==> config.mk <==
export PLATFORM = ihp-sg13g2
export DESIGN_NAME = count_display_driver
export DESIGN_NICKNAME = d
export VERILOG_FILES = /design/src/rtl/count_display_driver_pkg.sv /design/src/rtl/count_display_driver_glyph_decode.sv /design/src/rtl/count_display_driver.sv
export SDC_FILE = /design/constraint.sdc
export NUM_CORES = 1
export LEC_CHECK = 0
export ABC_CLOCK_PERIOD_IN_PS = 1800
export BUFFER_PORTS_ARGS = -buffer_cell sg13g2_buf_1
export CAP_MARGIN = 20
export CORE_MARGIN = 25
export CORE_UTILIZATION = 60
export CTS_CLUSTER_SIZE = 4
export DETAILED_ROUTE_END_ITERATION = 7
export PLACE_DENSITY = 0.9
export SLEW_MARGIN = 20
export SYNTH_ARGS = -nofsm -noshare
export SYNTH_HDL_FRONTEND = slang
export SYNTH_HIERARCHICAL = 1
export SYNTH_SLANG_ARGS = --single-unit
==> constraint.sdc <==
create_clock -name clk -period 1.8 [get_ports clk]
set_input_delay 0.27 -clock clk [delete_from_list [all_inputs] [get_ports clk]]
set_output_delay 0.27 -clock clk [all_outputs]
set_load 0.005 [all_outputs]
==> src/rtl/count_display_driver_pkg.sv <==
// Shared constants for the counter display path.
// Glyph codes, segment patterns and digit slot numbers.
package count_display_driver_pkg;

  typedef enum logic [3:0] {
    GLY_0     = 4'd0,
    GLY_1     = 4'd1,
    GLY_2     = 4'd2,
    GLY_3     = 4'd3,
    GLY_4     = 4'd4,
    GLY_5     = 4'd5,
    GLY_6     = 4'd6,
    GLY_7     = 4'd7,
    GLY_8     = 4'd8,
    GLY_9     = 4'd9,
    GLY_U     = 4'd10,
    GLY_D     = 4'd11,
    GLY_BLANK = 4'd15
  } glyph_t;

  // Active-low segments, bit order {g,f,e,d,c,b,a}
  localparam logic [6:0] SEG_0     = 7'b1000000;
  localparam logic [6:0] SEG_1     = 7'b1111001;
  localparam logic [6:0] SEG_2     = 7'b0100100;
  localparam logic [6:0] SEG_3     = 7'b0110000;
  localparam logic [6:0] SEG_4     = 7'b0011001;
  localparam logic [6:0] SEG_5     = 7'b0010010;
  localparam logic [6:0] SEG_6     = 7'b0000010;
  localparam logic [6:0] SEG_7     = 7'b1111000;
  localparam logic [6:0] SEG_8     = 7'b0000000;
  localparam logic [6:0] SEG_9     = 7'b0010000;
  localparam logic [6:0] SEG_U     = 7'b1000001;
  localparam logic [6:0] SEG_D     = 7'b0100001;
  localparam logic [6:0] SEG_BLANK = 7'b1111111;

  localparam logic [1:0] DIG_UNITS = 2'd0;
  localparam logic [1:0] DIG_TENS  = 2'd1;
  localparam logic [1:0] DIG_SPARE = 2'd2;
  localparam logic [1:0] DIG_MODE  = 2'd3;

  localparam logic [3:0] AN_OFF = 4'b1111;

endpackage

==> src/rtl/count_display_driver_glyph_decode.sv <==
// Glyph code to active-low 7-segment pattern.
// Purely combinational; unknown codes render blank.
module seg7_glyph_decode
  import count_display_driver_pkg::*;
(
  input  logic [3:0] glyph,
  output logic [6:0] seg
);

  always_comb begin
    seg = SEG_BLANK;
    case (glyph)
      GLY_0:   seg = SEG_0;
      GLY_1:   seg = SEG_1;
      GLY_2:   seg = SEG_2;
      GLY_3:   seg = SEG_3;
      GLY_4:   seg = SEG_4;
      GLY_5:   seg = SEG_5;
      GLY_6:   seg = SEG_6;
      GLY_7:   seg = SEG_7;
      GLY_8:   seg = SEG_8;
      GLY_9:   seg = SEG_9;
      GLY_U:   seg = SEG_U;
      GLY_D:   seg = SEG_D;
      default: seg = SEG_BLANK;
    endcase
  end

endmodule

==> src/rtl/count_display_driver.sv <==
// Multiplexed 4-digit display of a 4-bit counter value
// plus a direction glyph, sampled once per frame.
module count_display_driver
  import count_display_driver_pkg::*;
#(
  parameter int REFRESH_DIV   = 100000,
  parameter bit LEADING_BLANK = 1'b1
) (
  input  logic       clk,
  input  logic       reset,
  input  logic [3:0] count,
  input  logic       mode,
  input  logic       enable,
  output logic [6:0] seg,
  output logic [3:0] an,
  output logic       dp
);

  localparam int PW = $clog2(REFRESH_DIV);
  localparam logic [PW-1:0] PMAX = PW'(REFRESH_DIV - 1);

  logic [PW-1:0] presc;
  logic          tick;
  logic [1:0]    scan;
  logic [3:0]    snap_count;
  logic          snap_mode;
  logic          tens;
  logic [3:0]    units;
  logic [3:0]    glyph;
  logic [6:0]    seg_d;

  assign tick = (presc == PMAX);

  // Snapshot only on the 3->0 scan transition for coherent frames
  always_ff @(posedge clk) begin
    if (reset) begin
      presc      <= '0;
      scan       <= DIG_UNITS;
      snap_count <= 4'd0;
      snap_mode  <= 1'b1;
    end else begin
      presc <= tick ? '0 : presc + 1'b1;
      if (tick) begin
        scan <= scan + 2'd1;
        if (scan == DIG_MODE) begin
          snap_count <= count;
          snap_mode  <= mode;
        end
      end
    end
  end

  assign tens  = (snap_count >= 4'd10);
  assign units = tens ? snap_count - 4'd10 : snap_count;

  always_comb begin
    glyph = GLY_BLANK;
    unique case (1'b1)
      (scan == DIG_UNITS): glyph = units;
      (scan == DIG_TENS):
        if (tens)               glyph = GLY_1;
        else if (LEADING_BLANK) glyph = GLY_BLANK;
        else                    glyph = GLY_0;
      (scan == DIG_SPARE): glyph = GLY_BLANK;
      (scan == DIG_MODE):  glyph = snap_mode ? GLY_U : GLY_D;
    endcase
  end

  seg7_glyph_decode u_decode (
    .glyph (glyph),
    .seg   (seg_d)
  );

  always_ff @(posedge clk) begin
    if (reset) begin
      an  <= AN_OFF;
      seg <= SEG_BLANK;
      dp  <= 1'b1;
    end else begin
      dp <= 1'b1;
      if (enable) begin
        an  <= ~(4'b0001 << scan);
        seg <= seg_d;
      end else begin
        an  <= AN_OFF;
        seg <= SEG_BLANK;
      end
    end
  end

endmodule

* Word-level counts from Yosys, hierarchy flattened
Memories as Yosys holds them, arrays and structs flattened. A register that Yosys moved wholly into a read port is not among the register bits. Cells that the tools add are included.
Cells by class: add/subtract/negate cells 3, magnitude comparators 1, bitwise operators 2, divide/modulo/power cells 0, multiplexer cells 4, $mul 0, reduce and logical (&&, ||, !) cells 4, shift operators 1, equality and inequality tests 4
Operators with widths (number):
- $add 17x1->17 const B | 1
- $eq 17x17->1 const B | 1
- $pmux 4 s4 | 1
- $mux 4 | 2
- $eq 2x2->1 const B | 2
- $ge 4x4->1 const B | 1
- $not 4->4 | 1
- $reduce_or 2->1 | 2
- $shl 1x2->4 const A | 1
- $sub 4x4->4 const B | 1
- $add 2x1->2 const B | 1
- $eq 2x1->1 const B | 1
- $logic_not 2->1 | 1
- $reduce_and 2->1 | 1
- $mux 1 | 1
- $not 1->1 | 1
Storage, ports and cells: latch bits 0, register bits 28, bits in read-only memories 112, input bits 8, memories 1, RAM bits 0
Memories:
- (name not given) | words 16, width 7, read ports 1, clocked after memory_dff 1, wr ports 0, RTL line count_display_driver_glyph_decode.sv:12 | case (glyph)

* Logic depth before layout (Yosys ltp)
Gate-level depths: netlist of run 1.
word-level depth 3, mapped depth 9, mapped depth without buffers 8

* Hierarchy
The synthesis of run 1 kept the hierarchy.
Modules (own cells, without submodules):
- count_display_driver | seq. area each 1714.6 um^2, cells an instance 168, area each 3046.3 um^2, times used 1
- seg7_glyph_decode | seq. area each 0.0 um^2, cells an instance 28, area each 304.8 um^2, times used 1

* Worst setup path after synthesis of run 1
Ideal clock, no wire load.
path kind register to register, start point register presc[1], end point register presc[12], arrival time 1.102 ns, setup time 0.119 ns, stages on the path, launching flop included 6, clock period less this slack 1.221 ns, slack 0.579 ns, data required time 1.681 ns, buffers on the path 1, cell sequence dfrbpq_1 > and4_2 > nand4_1 > o21ai_1 > buf_8 > nor2_1
Between the ends: longest elaborated chain between the ends 2, elaborated cells between the ends (all ways) 3, those cells by class 1 x add/sub; 1 x eq/ne; 1 x reduce/logical
RTL lines:
- start, declared | RTL line count_display_driver.sv:22 | logic [PW-1:0] presc;
- start signal, assigned | RTL line count_display_driver.sv:42 | presc <= tick ? '0 : presc + 1'b1;
- branches (longest 2 deep; another with $add 17x1->17)
Several ways; the timed one is not identified. A chain may end at the register's enable or synchronous reset.

* Final worst setup path of run 1
start point register presc[0], end point register presc[11]
The elaborated chain is that of the path after synthesis.

==> results of run 1 <==
## placed cells by master (no fill, tap or decap), types with 8 or more instances in the layout
cell       n
nand4_1    8
buf_4      9
nand3_1   10
o21ai_1    9
tiehi     36
buf_1     28
nand2b_1  10
nor2_1    25
inv_1     11
nor2b_1   14
xnor2_1   11
nand2_1   11
dfrbpq_1  35
## cells by family after synthesis
logic type                after synthesis
muxes                                   7
other                                   1
DFF                                    35
AOI/OAI and AO/OA                      16
buffers and inverters                  18
xor gates and xnor gates               17
and+or+nand+nor                       102
## registers in the layout, summed over array words and instances, names as in the netlist
signal / cells
snap_mode: 1
scan: 2
an: 4
seg: 7
snap_count: 4
presc: 17
## final timing paths
path,start,end,slack [ps],cells past startpoint
worst min register to register,presc[16],presc[16],330,2
worst max-delay path,presc[0],presc[11],260,5
worst min-delay path,count[2],snap_count[2],300,3
worst max register to register,presc[0],presc[11],260,5
## worst max-delay path: stages, from the launching register on
cell      delay (ps)
dfrbpq_1         240
and4_2           230
nand4_1          280
o21ai_1          370
buf_1            230
nor2_1            80
## layer usage
layer | part of all wire, % | vias to the layer above
Metal5 | 0 | -
Metal4 | 2.2 | 0
Metal3 | 42 | 23
Metal1 | - | 776
Metal2 | 56 | 603
## power groups by stage
stage	logic, mW	registers (mW)	clock network (mW)
2_1_floorplan	0.0262	1.05	0
3_3_place_gp	0.0353	1.05	0
3_5_place_dp	0.0362	1.05	0
4_1_cts	0.0365	1.04	0.378
5_1_grt	0.0439	1.04	0.412
6_report	0.0372	1.04	0.369
## area by class of cell
type | count | area share [%]
clock buffers | 9 | 3.425
clock inverters | 5 | 0.7136
inverters | 6 | 0.8563
multi-input cells | 142 | 37.87
flip-flops and latches | 35 | 44.96
tie cells | 36 | 6.851
repair buffers | 28 | 5.328
==> qor.log, run 1 <==
[critical_path] Critical Path Fanout Max 8
[critical_path] Setup crit start kind flip-flop
[sta] part of the cycle the worst path needs 85.33%
[routing] DR iter-0 viols 72
[critical_path] data arrival time at the worst-slack endpoint 1630 ps
[critical_path] kind of end point of the critical path flip-flop
[global_routing] pin count of the biggest net entering global routing 9
[power] Int Power 1.241 mW
[job] reported max-cap violation count 0
[yosys] Yosys reg bits 35
[power] switching power as a share of total power 14.31%
[routing] number of vias after detailed routing 1402
[routing] post-route ant nets 0
[routing] DRC 0
[sta] highest clock rate 651.1 MHz
[global_routing] Metal4 global-route usage 0%
[sta] worst slew margin relative to its limit 85.86%
[global_routing] busiest layer in global routing Metal2
[die] number of I/O pins 20
[power] sequential power share 72.0%
[sta] Post-Route Setup TNS 0 ps
[sta] Worst Max-Slew Pin Slew 354.7 ps
[placed_design] Post-Place Cell Area 3656 µm²
[yosys] most area-consuming cells after synthesis dfrbpq_1, nor2_1, xnor2_1, mux2_1, nor2b_1
[finish] filler instances 259
[yosys] proportion of synthesized area in mux cells 3.790%
[sta] worst-case hold slack 298.3 ps
[cts] cts hold-fix bufs 0
[sta] max-fanout violation count 0
[sta] final hold violation count 0
[power] Pleak 107.0 nW
[yosys] most numerous cell in the Yosys netlist dfrbpq_1
[routing] count of TritonRoute iterations in the first routing pass 4
[routing] mean number of vias per cell 5.372
[power] P_sw 0.2072 mW
[die] starting utilization of the core area 63.12%
[routing] Metal2 WL 2606 µm
[placed_design] Final GP Congestion 0.4919
[yosys] distinct cell type count after synthesis 27
[yosys] part of the Yosys area used for sequential elements 51.17%
[yosys] Compound-Gate Fraction of Synth Area 4.546%
[yosys] total of warnings raised by yosys 4
[finish] number of diodes added for antenna fixing 0
[cts] source-to-sink clock delay at the later pin of the worst-skew pair 220 ps
[die] Floorplan Core Area 5309 µm²
[routing] amount of wire on Metal3 after detailed routing 1964 µm
[run_status] outcome finished, final reports clean
[sta] final critical-path required period 1536 ps
[sta] worst clock skew 6.347 ps
[yosys] top cell type's share of synthesized area 51.17%
[yosys] synth cell count leaders dfrbpq_1, nor2_1, nor2b_1
[global_routing] total global-route track usage 4.380%
[critical_path] Worst Setup Path Type reg -> reg
[hold_path] class of the most critical hold timing path in -> reg
[power] power density over cell area 379.7 nW/µm²
[placed_design] DP Cell Count 247
[yosys] dominant combinational cell family by area after synthesis simple AND/OR/NAND/NOR gates
[critical_path] Required @ worst endpoint 1900 ps
[power] part of the total power dissipated in the clock network 25.5%
[power] maximum vdd drop 4.711 mV
[finish] share of cells above drive strength 1 4.981%
[finish] Sequential Area 1715 µm²
[routing] DR WL Metal4 103 µm
[cts] post-CTS repair timing setup buffer count 0
[cts] TritonCTS clock tree done
[finish] Design Area, Final 3814 µm²
[finish] area of the multi-input gates 1444 µm²
[cts] Sink Count 35
[yosys] synthesized netlist cell count 196
[yosys] share of the synthesized netlist area taken by xor and xnor gates 7.363%
[sta] final setup violating endpoints 0
[finish] number of nets in the layout 266
[die] die width 124.7 µm
[cts] number of gates given a new drive strength after cts 0
[die] die area 15560 µm²
[die] num rows 19
[global_routing] first-pass GRT wire length 7581 µm
[cts] H-tree levels 3
[die] die span in y 124.7 µm
[global_routing] GR Metal3 Demand/Resource 6.313%
[finish] final cell count without fillers 261
[finish] layout overhead on the synthesized area 13.81%
[sta] fin worst setup slack 264.0 ps
[global_routing] via count of the first global-routing pass 1298
[sta] number of max-slew violations in the final report 0
[yosys] synthesized-area fraction occupied by and/or/nand/nor cells 27.40%
[global_routing] GR Layer Usage Metal2 11.86%
[placed_design] HPWL after DPL 3506 µm
[yosys] post-synth design cell area 3351 µm²
[routing] final routed wire length divided by cell count 17.91 µm
[cts] cts bufs inserted 9
[cts] clock slew at reported path FFs 40 ps
[global_routing] antenna violations before repair 0
[yosys] post-synth top area cell dfrbpq_1
[routing] routed wire length 4674 µm
[global_routing] GR Overflow Total 0
[placed_design] worst-case setup slack after placement 289.1 ps
[finish] final design utilization 71.84%
[cts] CTS Root Cell buf_4
[cts] maximum clock insertion buffer count 2
[placed_design] number of input and output port buffers inserted 18
[yosys] average size of a mapped cell 17.10 µm²
[sta] setup repair after global routing missed its margin false
[yosys] most frequently used flop master after synthesis dfrbpq_1
[power] Pwr Total 1.448 mW
[power] combinational share of power 2.6%
[die] tap cells 0
(Power assumes the default switching activity.)
==> inputs of run 2 (changes only) <==
--- a/config.mk
+++ b/config.mk
@@ -6,7 +6,7 @@
 export NUM_CORES = 1
 export LEC_CHECK = 0
 export ABC_CLOCK_PERIOD_IN_PS = 1800
-export BUFFER_PORTS_ARGS = -buffer_cell sg13g2_buf_1
+export BUFFER_PORTS_ARGS = -buffer_cell sg13g2_buf_4
 export CAP_MARGIN = 20
 export CORE_MARGIN = 25
 export CORE_UTILIZATION = 60
==> run 2 against run 1 <==
  * Hold slack lost 100 ps
  * Clock power is essentially flat
  * Final cell count grew 0.38%
  * Total power grew 0.77%
  * Register-to-register slack is essentially flat
  * Core utilization grew 2.9 points
  * Die area is the same
  * Setup slack gained 13 ps
  * Count of clock-buffer cells in the layout is the same
  * Non-clock buffer count grew 1
  * First-iteration DRC count grew 39%
  * Flip-flop and latch count is the same
==> qor.log, run 2 (synthesized netlist as in run 1, its figures left out) <==
[global_routing] via count of the first global-routing pass 1388 [+6.9%]
[cts] number of gates given a new drive strength after cts 0 [unchanged]
[die] starting utilization of the core area 63.12% [unchanged]
[die] die span in y 124.7 µm [unchanged]
[cts] source-to-sink clock delay at the later pin of the worst-skew pair 220 ps [about the same]
[critical_path] register-to-register setup slack 280 ps [about the same]
[finish] share of cells above drive strength 1 12.21% [+7.2 points]
[cts] post-CTS repair timing setup buffer count 0 [unchanged]
[power] maximum vdd drop 2.682 mV [-43%]
[critical_path] worst setup path endpoint presc[10]
[hold_path] class of the most critical hold timing path in -> reg
[routing] routed wire length 4523 µm [-3.2%]
[sta] Post-Route Setup TNS 0 ps [unchanged]
[finish] Largest register FFs 17 [unchanged]
[cts] H-tree levels 3 [unchanged]
[finish] Largest regs presc: 17 flops, seg: 7 flops
[sta] worst clock skew 6.081 ps [-0.2658 ps]
[critical_path] kind of end point of the critical path flip-flop
[job] reported max-cap violation count 0 [unchanged]
[die] tap cells 0 [unchanged]
[finish] final cell count without fillers 262 [+0.38%]
[critical_path] Critical path origin presc[2]
[routing] DRC 0 [unchanged]
[sta] fin worst setup slack 276.9 ps [+12.91 ps]
[critical_path] Max stage delay on crit path 450 ps [+80 ps]
[cts] maximum clock insertion buffer count 2 [unchanged]
[sta] worst slew margin relative to its limit 82.80% [-3.1 points]
[critical_path] series of cell instances along the critical path and4_2 > nand4_1 > o21ai_1 > buf_8 > nor2_1
[finish] most common library cell in the layout ignoring fill and taps tiehi
[routing] final routed wire length divided by cell count 17.26 µm [-3.6%]
[die] number of I/O pins 20 [unchanged]
[critical_path] reg2reg path depth 5 [unchanged]
[power] Pleak 100.8 nW [-5.8%]
[routing] DR WL Metal4 41 µm [-60%]
[routing] mean number of vias per cell 5.176 [-3.7%]
[die] die area 15560 µm² [unchanged]
[routing] post-route ant nets 0 [unchanged]
[routing] DR iter-0 viols 100 [+39%]
[placed_design] worst-case setup slack after placement 318.0 ps [+28.89 ps]
[global_routing] pin count of the biggest net entering global routing 9 [unchanged]
[global_routing] total global-route track usage 4.380% [unchanged]
[routing] count of TritonRoute iterations in the first routing pass 4 [unchanged]
[cts] cts hold-fix bufs 0 [unchanged]
[critical_path] Required @ worst endpoint 1900 ps [about the same]
[critical_path] Critical Path Fanout Max 8 [unchanged]
[finish] filler instances 243 [-6.2%]
[finish] layout overhead on the synthesized area 18.41%
[cts] TritonCTS clock tree done
[routing] amount of wire on Metal3 after detailed routing 2025 µm [+3.1%]
[critical_path] RR Startpoint presc[2]
[global_routing] antenna violations before repair 0 [unchanged]
[sta] setup repair after global routing missed its margin false
[finish] most used cells in the layout excluding fill and tap cells tiehi, dfrbpq_1, buf_4
[critical_path] Setup crit start kind flip-flop
[global_routing] GR Overflow Total 0 [unchanged]
[placed_design] DP Cell Count 248 [+0.40%]
[critical_path] data arrival time at the worst-slack endpoint 1620 ps [about the same]
[finish] largest register by flop count presc
[cts] CTS Root Cell buf_4
[critical_path] capture point of the worst reg-to-reg path presc[10]
[die] num rows 19 [unchanged]
[sta] final critical-path required period 1523 ps [-12.91 ps]
[run_status] outcome finished, final reports clean
[routing] Metal2 WL 2457 µm [-5.7%]
[routing] highest signal layer in the routed design Metal4
[die] die width 124.7 µm [unchanged]
[power] power density over cell area 367.7 nW/µm² [-3.1%]
[sta] highest clock rate 656.6 MHz [+0.85%]
[cts] clock slew at reported path FFs 40 ps [about the same]
[sta] Worst Max-Slew Pin Slew 431.3 ps [+76.65 ps]
[sta] number of max-slew violations in the final report 0 [unchanged]
[routing] number of vias after detailed routing 1356 [-3.3%]
[critical_path] slowest cell on the critical path o21ai_1
[power] Pwr Total 1.459 mW [+0.77%]
[cts] Sink Count 35 [unchanged]
[placed_design] Final GP Congestion 0.4897 [-0.45%]
[placed_design] number of input and output port buffers inserted 18 [unchanged]
[die] Floorplan Core Area 5309 µm² [unchanged]
[critical_path] Worst Setup Path Type reg -> reg
[sta] part of the cycle the worst path needs 84.61% [-0.72 points]
[placed_design] HPWL after DPL 3518 µm [+0.35%]
[finish] number of nets in the layout 267 [+0.38%]
[finish] number of diodes added for antenna fixing 0 [unchanged]
[sta] max-fanout violation count 0 [unchanged]
[cts] cts bufs inserted 9 [unchanged]
[sta] final hold violation count 0 [unchanged]
[sta] final setup violating endpoints 0 [unchanged]
[global_routing] first-pass GRT wire length 7660 µm [+1.0%]
## run 2: layout make-up
| class | instances | area [µm²] | share of cell area, % |
|---|---|---|---|
| clock inverter | 5 | 27.22 | 0.6859 |
| multi-input combinational | 142 | 1444 | 36.40 |
| tie | 36 | 261.3 | 6.584 |
| timing repair buffer | 29 | 357.4 | 9.008 |
| inverter | 6 | 32.66 | 0.8230 |
| clock buffer | 9 | 130.6 | 3.292 |
| sequential | 35 | 1715 | 43.21 |
## run 2: how the worst min path moves through the flow
stage              from        to  slack (ps)  depth (start not counted)
3_5_place_dp    scan[0]     an[1]         300                          1
6_report          reset  presc[4]         200                          2
2_1_floorplan  presc[0]  presc[0]         290                          1
3_3_place_gp    scan[0]     an[1]         300                          1
4_1_cts           reset  presc[4]         190                          2
5_1_grt           reset  presc[4]         180                          2
## run 2: report_power, final
group          internal [mW]  switching, mW
Clock                  0.191          0.177
Sequential              1.04        0.00538
Combinational         0.0248         0.0242
Total                   1.25          0.206
## run 2: per-layer routing
layer   vias up  global-route usage (%)
Metal1      777                       -
Metal2      566                   11.03
Metal5        -                       0
Metal4        0                       0
Metal3       13                   6.951
## run 2: worst max-delay path, delay by kind of cell (launching register included)
kind,cells,cell delay [ps]
simple gates,3,550
compound gates,1,450
flops,1,220
buf+inv,1,180
## run 2: through the flow
stage	hold slack [ps]	cell area, µm²	util, %
3_3_place_gp	301.7	3810	71.77
4_1_cts	192.6	3968	74.74
6_report	197.8	3968	74.74
5_1_grt	178.3	3968	74.74
2_1_floorplan	289.3	3605	-
3_5_place_dp	297.9	3810	71.77
==> inputs of run 3 (changes only) <==
--- a/config.mk
+++ b/config.mk
@@ -5,14 +5,14 @@
 export SDC_FILE = /design/constraint.sdc
 export NUM_CORES = 1
 export LEC_CHECK = 0
-export ABC_CLOCK_PERIOD_IN_PS = 1800
+export ABC_CLOCK_PERIOD_IN_PS = 1200
 export BUFFER_PORTS_ARGS = -buffer_cell sg13g2_buf_4
 export CAP_MARGIN = 20
 export CORE_MARGIN = 25
-export CORE_UTILIZATION = 60
+export CORE_UTILIZATION = 52
 export CTS_CLUSTER_SIZE = 4
 export DETAILED_ROUTE_END_ITERATION = 7
-export PLACE_DENSITY = 0.9
+export PLACE_DENSITY = 0.84
 export SLEW_MARGIN = 20
 export SYNTH_ARGS = -nofsm -noshare
 export SYNTH_HDL_FRONTEND = slang
==> constraint.sdc (replaced) <==
create_clock -name clk -period 1.2 [get_ports clk]
set_input_delay 0.18 -clock clk [delete_from_list [all_inputs] [get_ports clk]]
set_output_delay 0.18 -clock clk [all_outputs]
set_load 0.005 [all_outputs]
==> run 3 against run 2 <==
  * Global-route usage about the same
  * Sequential share of layout area down 1.8 points
  * Hold slack worse by 5.7 ps
  * Combinational power up 57%
  * Sequential power up 50%
  * Non-clock buffer count up 17
  * Register-to-register slack worse by 210 ps
  * Wire length up 13%
  * Flip-flop and latch count unchanged
  * Die area up 9.1%
==> qor.log, run 3 (synthesized netlist as in run 1, its figures left out) <==
[finish] Largest regs presc: 17 flops, seg: 7 flops
[finish] layout overhead on the synthesized area 23.82%
[routing] DRC 0 [unchanged]
[cts] H-tree levels 3 [unchanged]
[critical_path] Worst Setup Path Type reg -> reg
[placed_design] number of input and output port buffers inserted 18 [unchanged]
[global_routing] GR Layer Usage Metal2 11.48% [+0.45 points]
[global_routing] Metal4 global-route usage 0% [unchanged]
[global_routing] busiest layer in global routing Metal2
[routing] DR iter-0 viols 99 [-1.0%]
[critical_path] reg2reg path depth 6 [+1]
[global_routing] via count of the first global-routing pass 1441 [+3.8%]
[routing] routed wire length 5132 µm [+13%]
[die] number of I/O pins 20 [unchanged]
[critical_path] kind of end point of the critical path flip-flop
[global_routing] GR Metal3 Demand/Resource 6.511% [-0.44 points]
[routing] number of vias after detailed routing 1427 [+5.2%]
[cts] TritonCTS clock tree done
[placed_design] Final GP Congestion 0.4769 [-2.6%]
[critical_path] cell family with the largest share of critical-path delay simple AND/OR/NAND/NOR gates
[critical_path] series of cell instances along the critical path buf_1 > nand4_1 > buf_2 > nor4_1 > xnor2_1 > nor2_1
[finish] number of diodes added for antenna fixing 0 [unchanged]
[sta] part of the cycle the worst path needs 94.20% [+9.6 points]
[power] maximum vdd drop 7.381 mV [+180%]
[finish] most used cells in the layout excluding fill and tap cells tiehi, dfrbpq_1, buf_4
[sta] worst clock skew 9.651 ps [+3.569 ps]
[finish] most common library cell in the layout ignoring fill and taps tiehi
[placed_design] Post-Place Cell Area 3906 µm² [+2.5%]
[cts] maximum clock insertion buffer count 2 [unchanged]
[sta] highest clock rate 884.6 MHz [+35%]
[routing] mean number of vias per cell 5.078 [-1.9%]
[finish] Design Area, Final 4150 µm² [+4.6%]
[critical_path] register-to-register setup slack 70 ps [-210 ps]
[sta] worst-case hold slack 192.0 ps [-5.748 ps]
[critical_path] RR Startpoint presc[1]
[cts] cts hold-fix bufs 0 [unchanged]
[finish] largest register by flop count presc
[die] Floorplan Core Area 6024 µm² [+13%]
[critical_path] capture point of the worst reg-to-reg path presc[15]
[sta] final setup violating endpoints 0 [unchanged]
[sta] fin worst setup slack 69.57 ps [-207.4 ps]
[critical_path] worst path buffer plus inverter count 2 [+1]
[power] Pleak 137.1 nW [+36%]
[placed_design] HPWL after DPL 3795 µm [+7.9%]
[power] power density over cell area 537.6 nW/µm² [+46%]
[critical_path] slowest cell on the critical path nor4_1
[sta] setup repair after global routing missed its margin true
[die] die span in y 130.3 µm [+4.4%]
[sta] Worst Max-Slew Pin Slew 222.1 ps [-209.2 ps]
[finish] number of nets in the layout 284 [+6.4%]
[global_routing] first-pass GRT wire length 8402 µm [+9.7%]
[die] num rows 20 [+1]
[finish] final design utilization 68.89% [-5.9 points]
[critical_path] Critical Path Fanout Max 8 [unchanged]
[finish] final cell count without fillers 281 [+7.3%]
[global_routing] GR Overflow Total 0 [unchanged]
[job] reported max-cap violation count 0 [unchanged]
[finish] share of cells above drive strength 1 15.30% [+3.1 points]
[sta] final critical-path required period 1130 ps [-392.6 ps]
[die] starting utilization of the core area 55.63% [-7.5 points]
[hold_path] destination of the worst hold path scan[0]
[global_routing] pin count of the biggest net entering global routing 9 [unchanged]
[sta] final hold violation count 0 [unchanged]
[cts] cts bufs inserted 9 [unchanged]
[cts] CTS Root Cell buf_4
[hold_path] class of the most critical hold timing path in -> reg
[global_routing] antenna violations before repair 0 [unchanged]
[power] Pwr Total 2.231 mW [+53%]
[sta] max-fanout violation count 0 [unchanged]
[sta] Post-Route Setup TNS 0 ps [unchanged]
[hold_path] Cells on Worst Hold Path 4 [+2]
[finish] Largest register FFs 17 [unchanged]
[routing] count of TritonRoute iterations in the first routing pass 4 [unchanged]
[global_routing] total global-route track usage 4.359% [-0.021 points]
[routing] final routed wire length divided by cell count 18.26 µm [+5.8%]
[placed_design] worst-case setup slack after placement 10.19 ps [-307.8 ps]
[cts] clock slew at reported path FFs 40 ps [about the same]
[sta] number of max-slew violations in the final report 0 [unchanged]
[critical_path] Max stage delay on crit path 220 ps [-230 ps]
[cts] Sink Count 35 [unchanged]
[cts] source-to-sink clock delay at the later pin of the worst-skew pair 230 ps [about the same]
[die] tap cells 0 [unchanged]
[critical_path] data arrival time at the worst-slack endpoint 1240 ps [-380 ps]
[critical_path] Required @ worst endpoint 1310 ps [-590 ps]
[die] die width 130.3 µm [+4.4%]
[run_status] outcome finished, final reports clean
[critical_path] Setup crit start kind flip-flop
[die] die area 16970 µm² [+9.1%]
[placed_design] DP Cell Count 262 [+5.6%]
[hold_path] startpoint of the most critical hold path reset
[sta] worst slew margin relative to its limit 91.14% [+8.3 points]
[routing] post-route ant nets 0 [unchanged]
-- run 3: worst max path at each step --
stage	start	end	cells past startpoint
finish	presc[1]	presc[15]	6
detailed placement	presc[0]	presc[9]	5
global placement	presc[3]	presc[9]	5
global route	presc[1]	presc[15]	6
floorplan	presc[3]	presc[12]	5
CTS	presc[0]	presc[9]	5
-- run 3: worst register-to-register path: stages, from the launching register on --
cell and delay, ps:
dfrbpq_1 190, buf_1 110, nand4_1 150, buf_2 160, nor4_1 220, xnor2_1 140, nor2_1 50
-- run 3: layer usage --
layer	share of wire (%)	routed length, µm
Metal5	0	0
Metal4	1.8	93
Metal3	43	2190
Metal2	55	2848
-- run 3: layout make-up --
type / instances / area [µm²]
Clock buffer: 11 / 145.2
Fill cell: 296 / 1874
Clock inverter: 5 / 27.22
Tie cell: 36 / 261.3
Timing Repair Buffer: 46 / 491.7
Inverter: 6 / 32.66
Multi-Input combinational cell: 142 / 1473
Sequential cell: 35 / 1718
-- run 3: power breakdown --
| group | switching, mW | internal (mW) |
|---|---|---|
| logic | 0.0399 | 0.0369 |
| clock network | 0.285 | 0.306 |
| registers | 0.00724 | 1.56 |
-- run 3: timing repair --
item                                    CTS  global route
resized for setup                         0             7
endpoints found under the setup margin    0            25
setup buffers                             0             3
hold endpoints to repair                  0             0
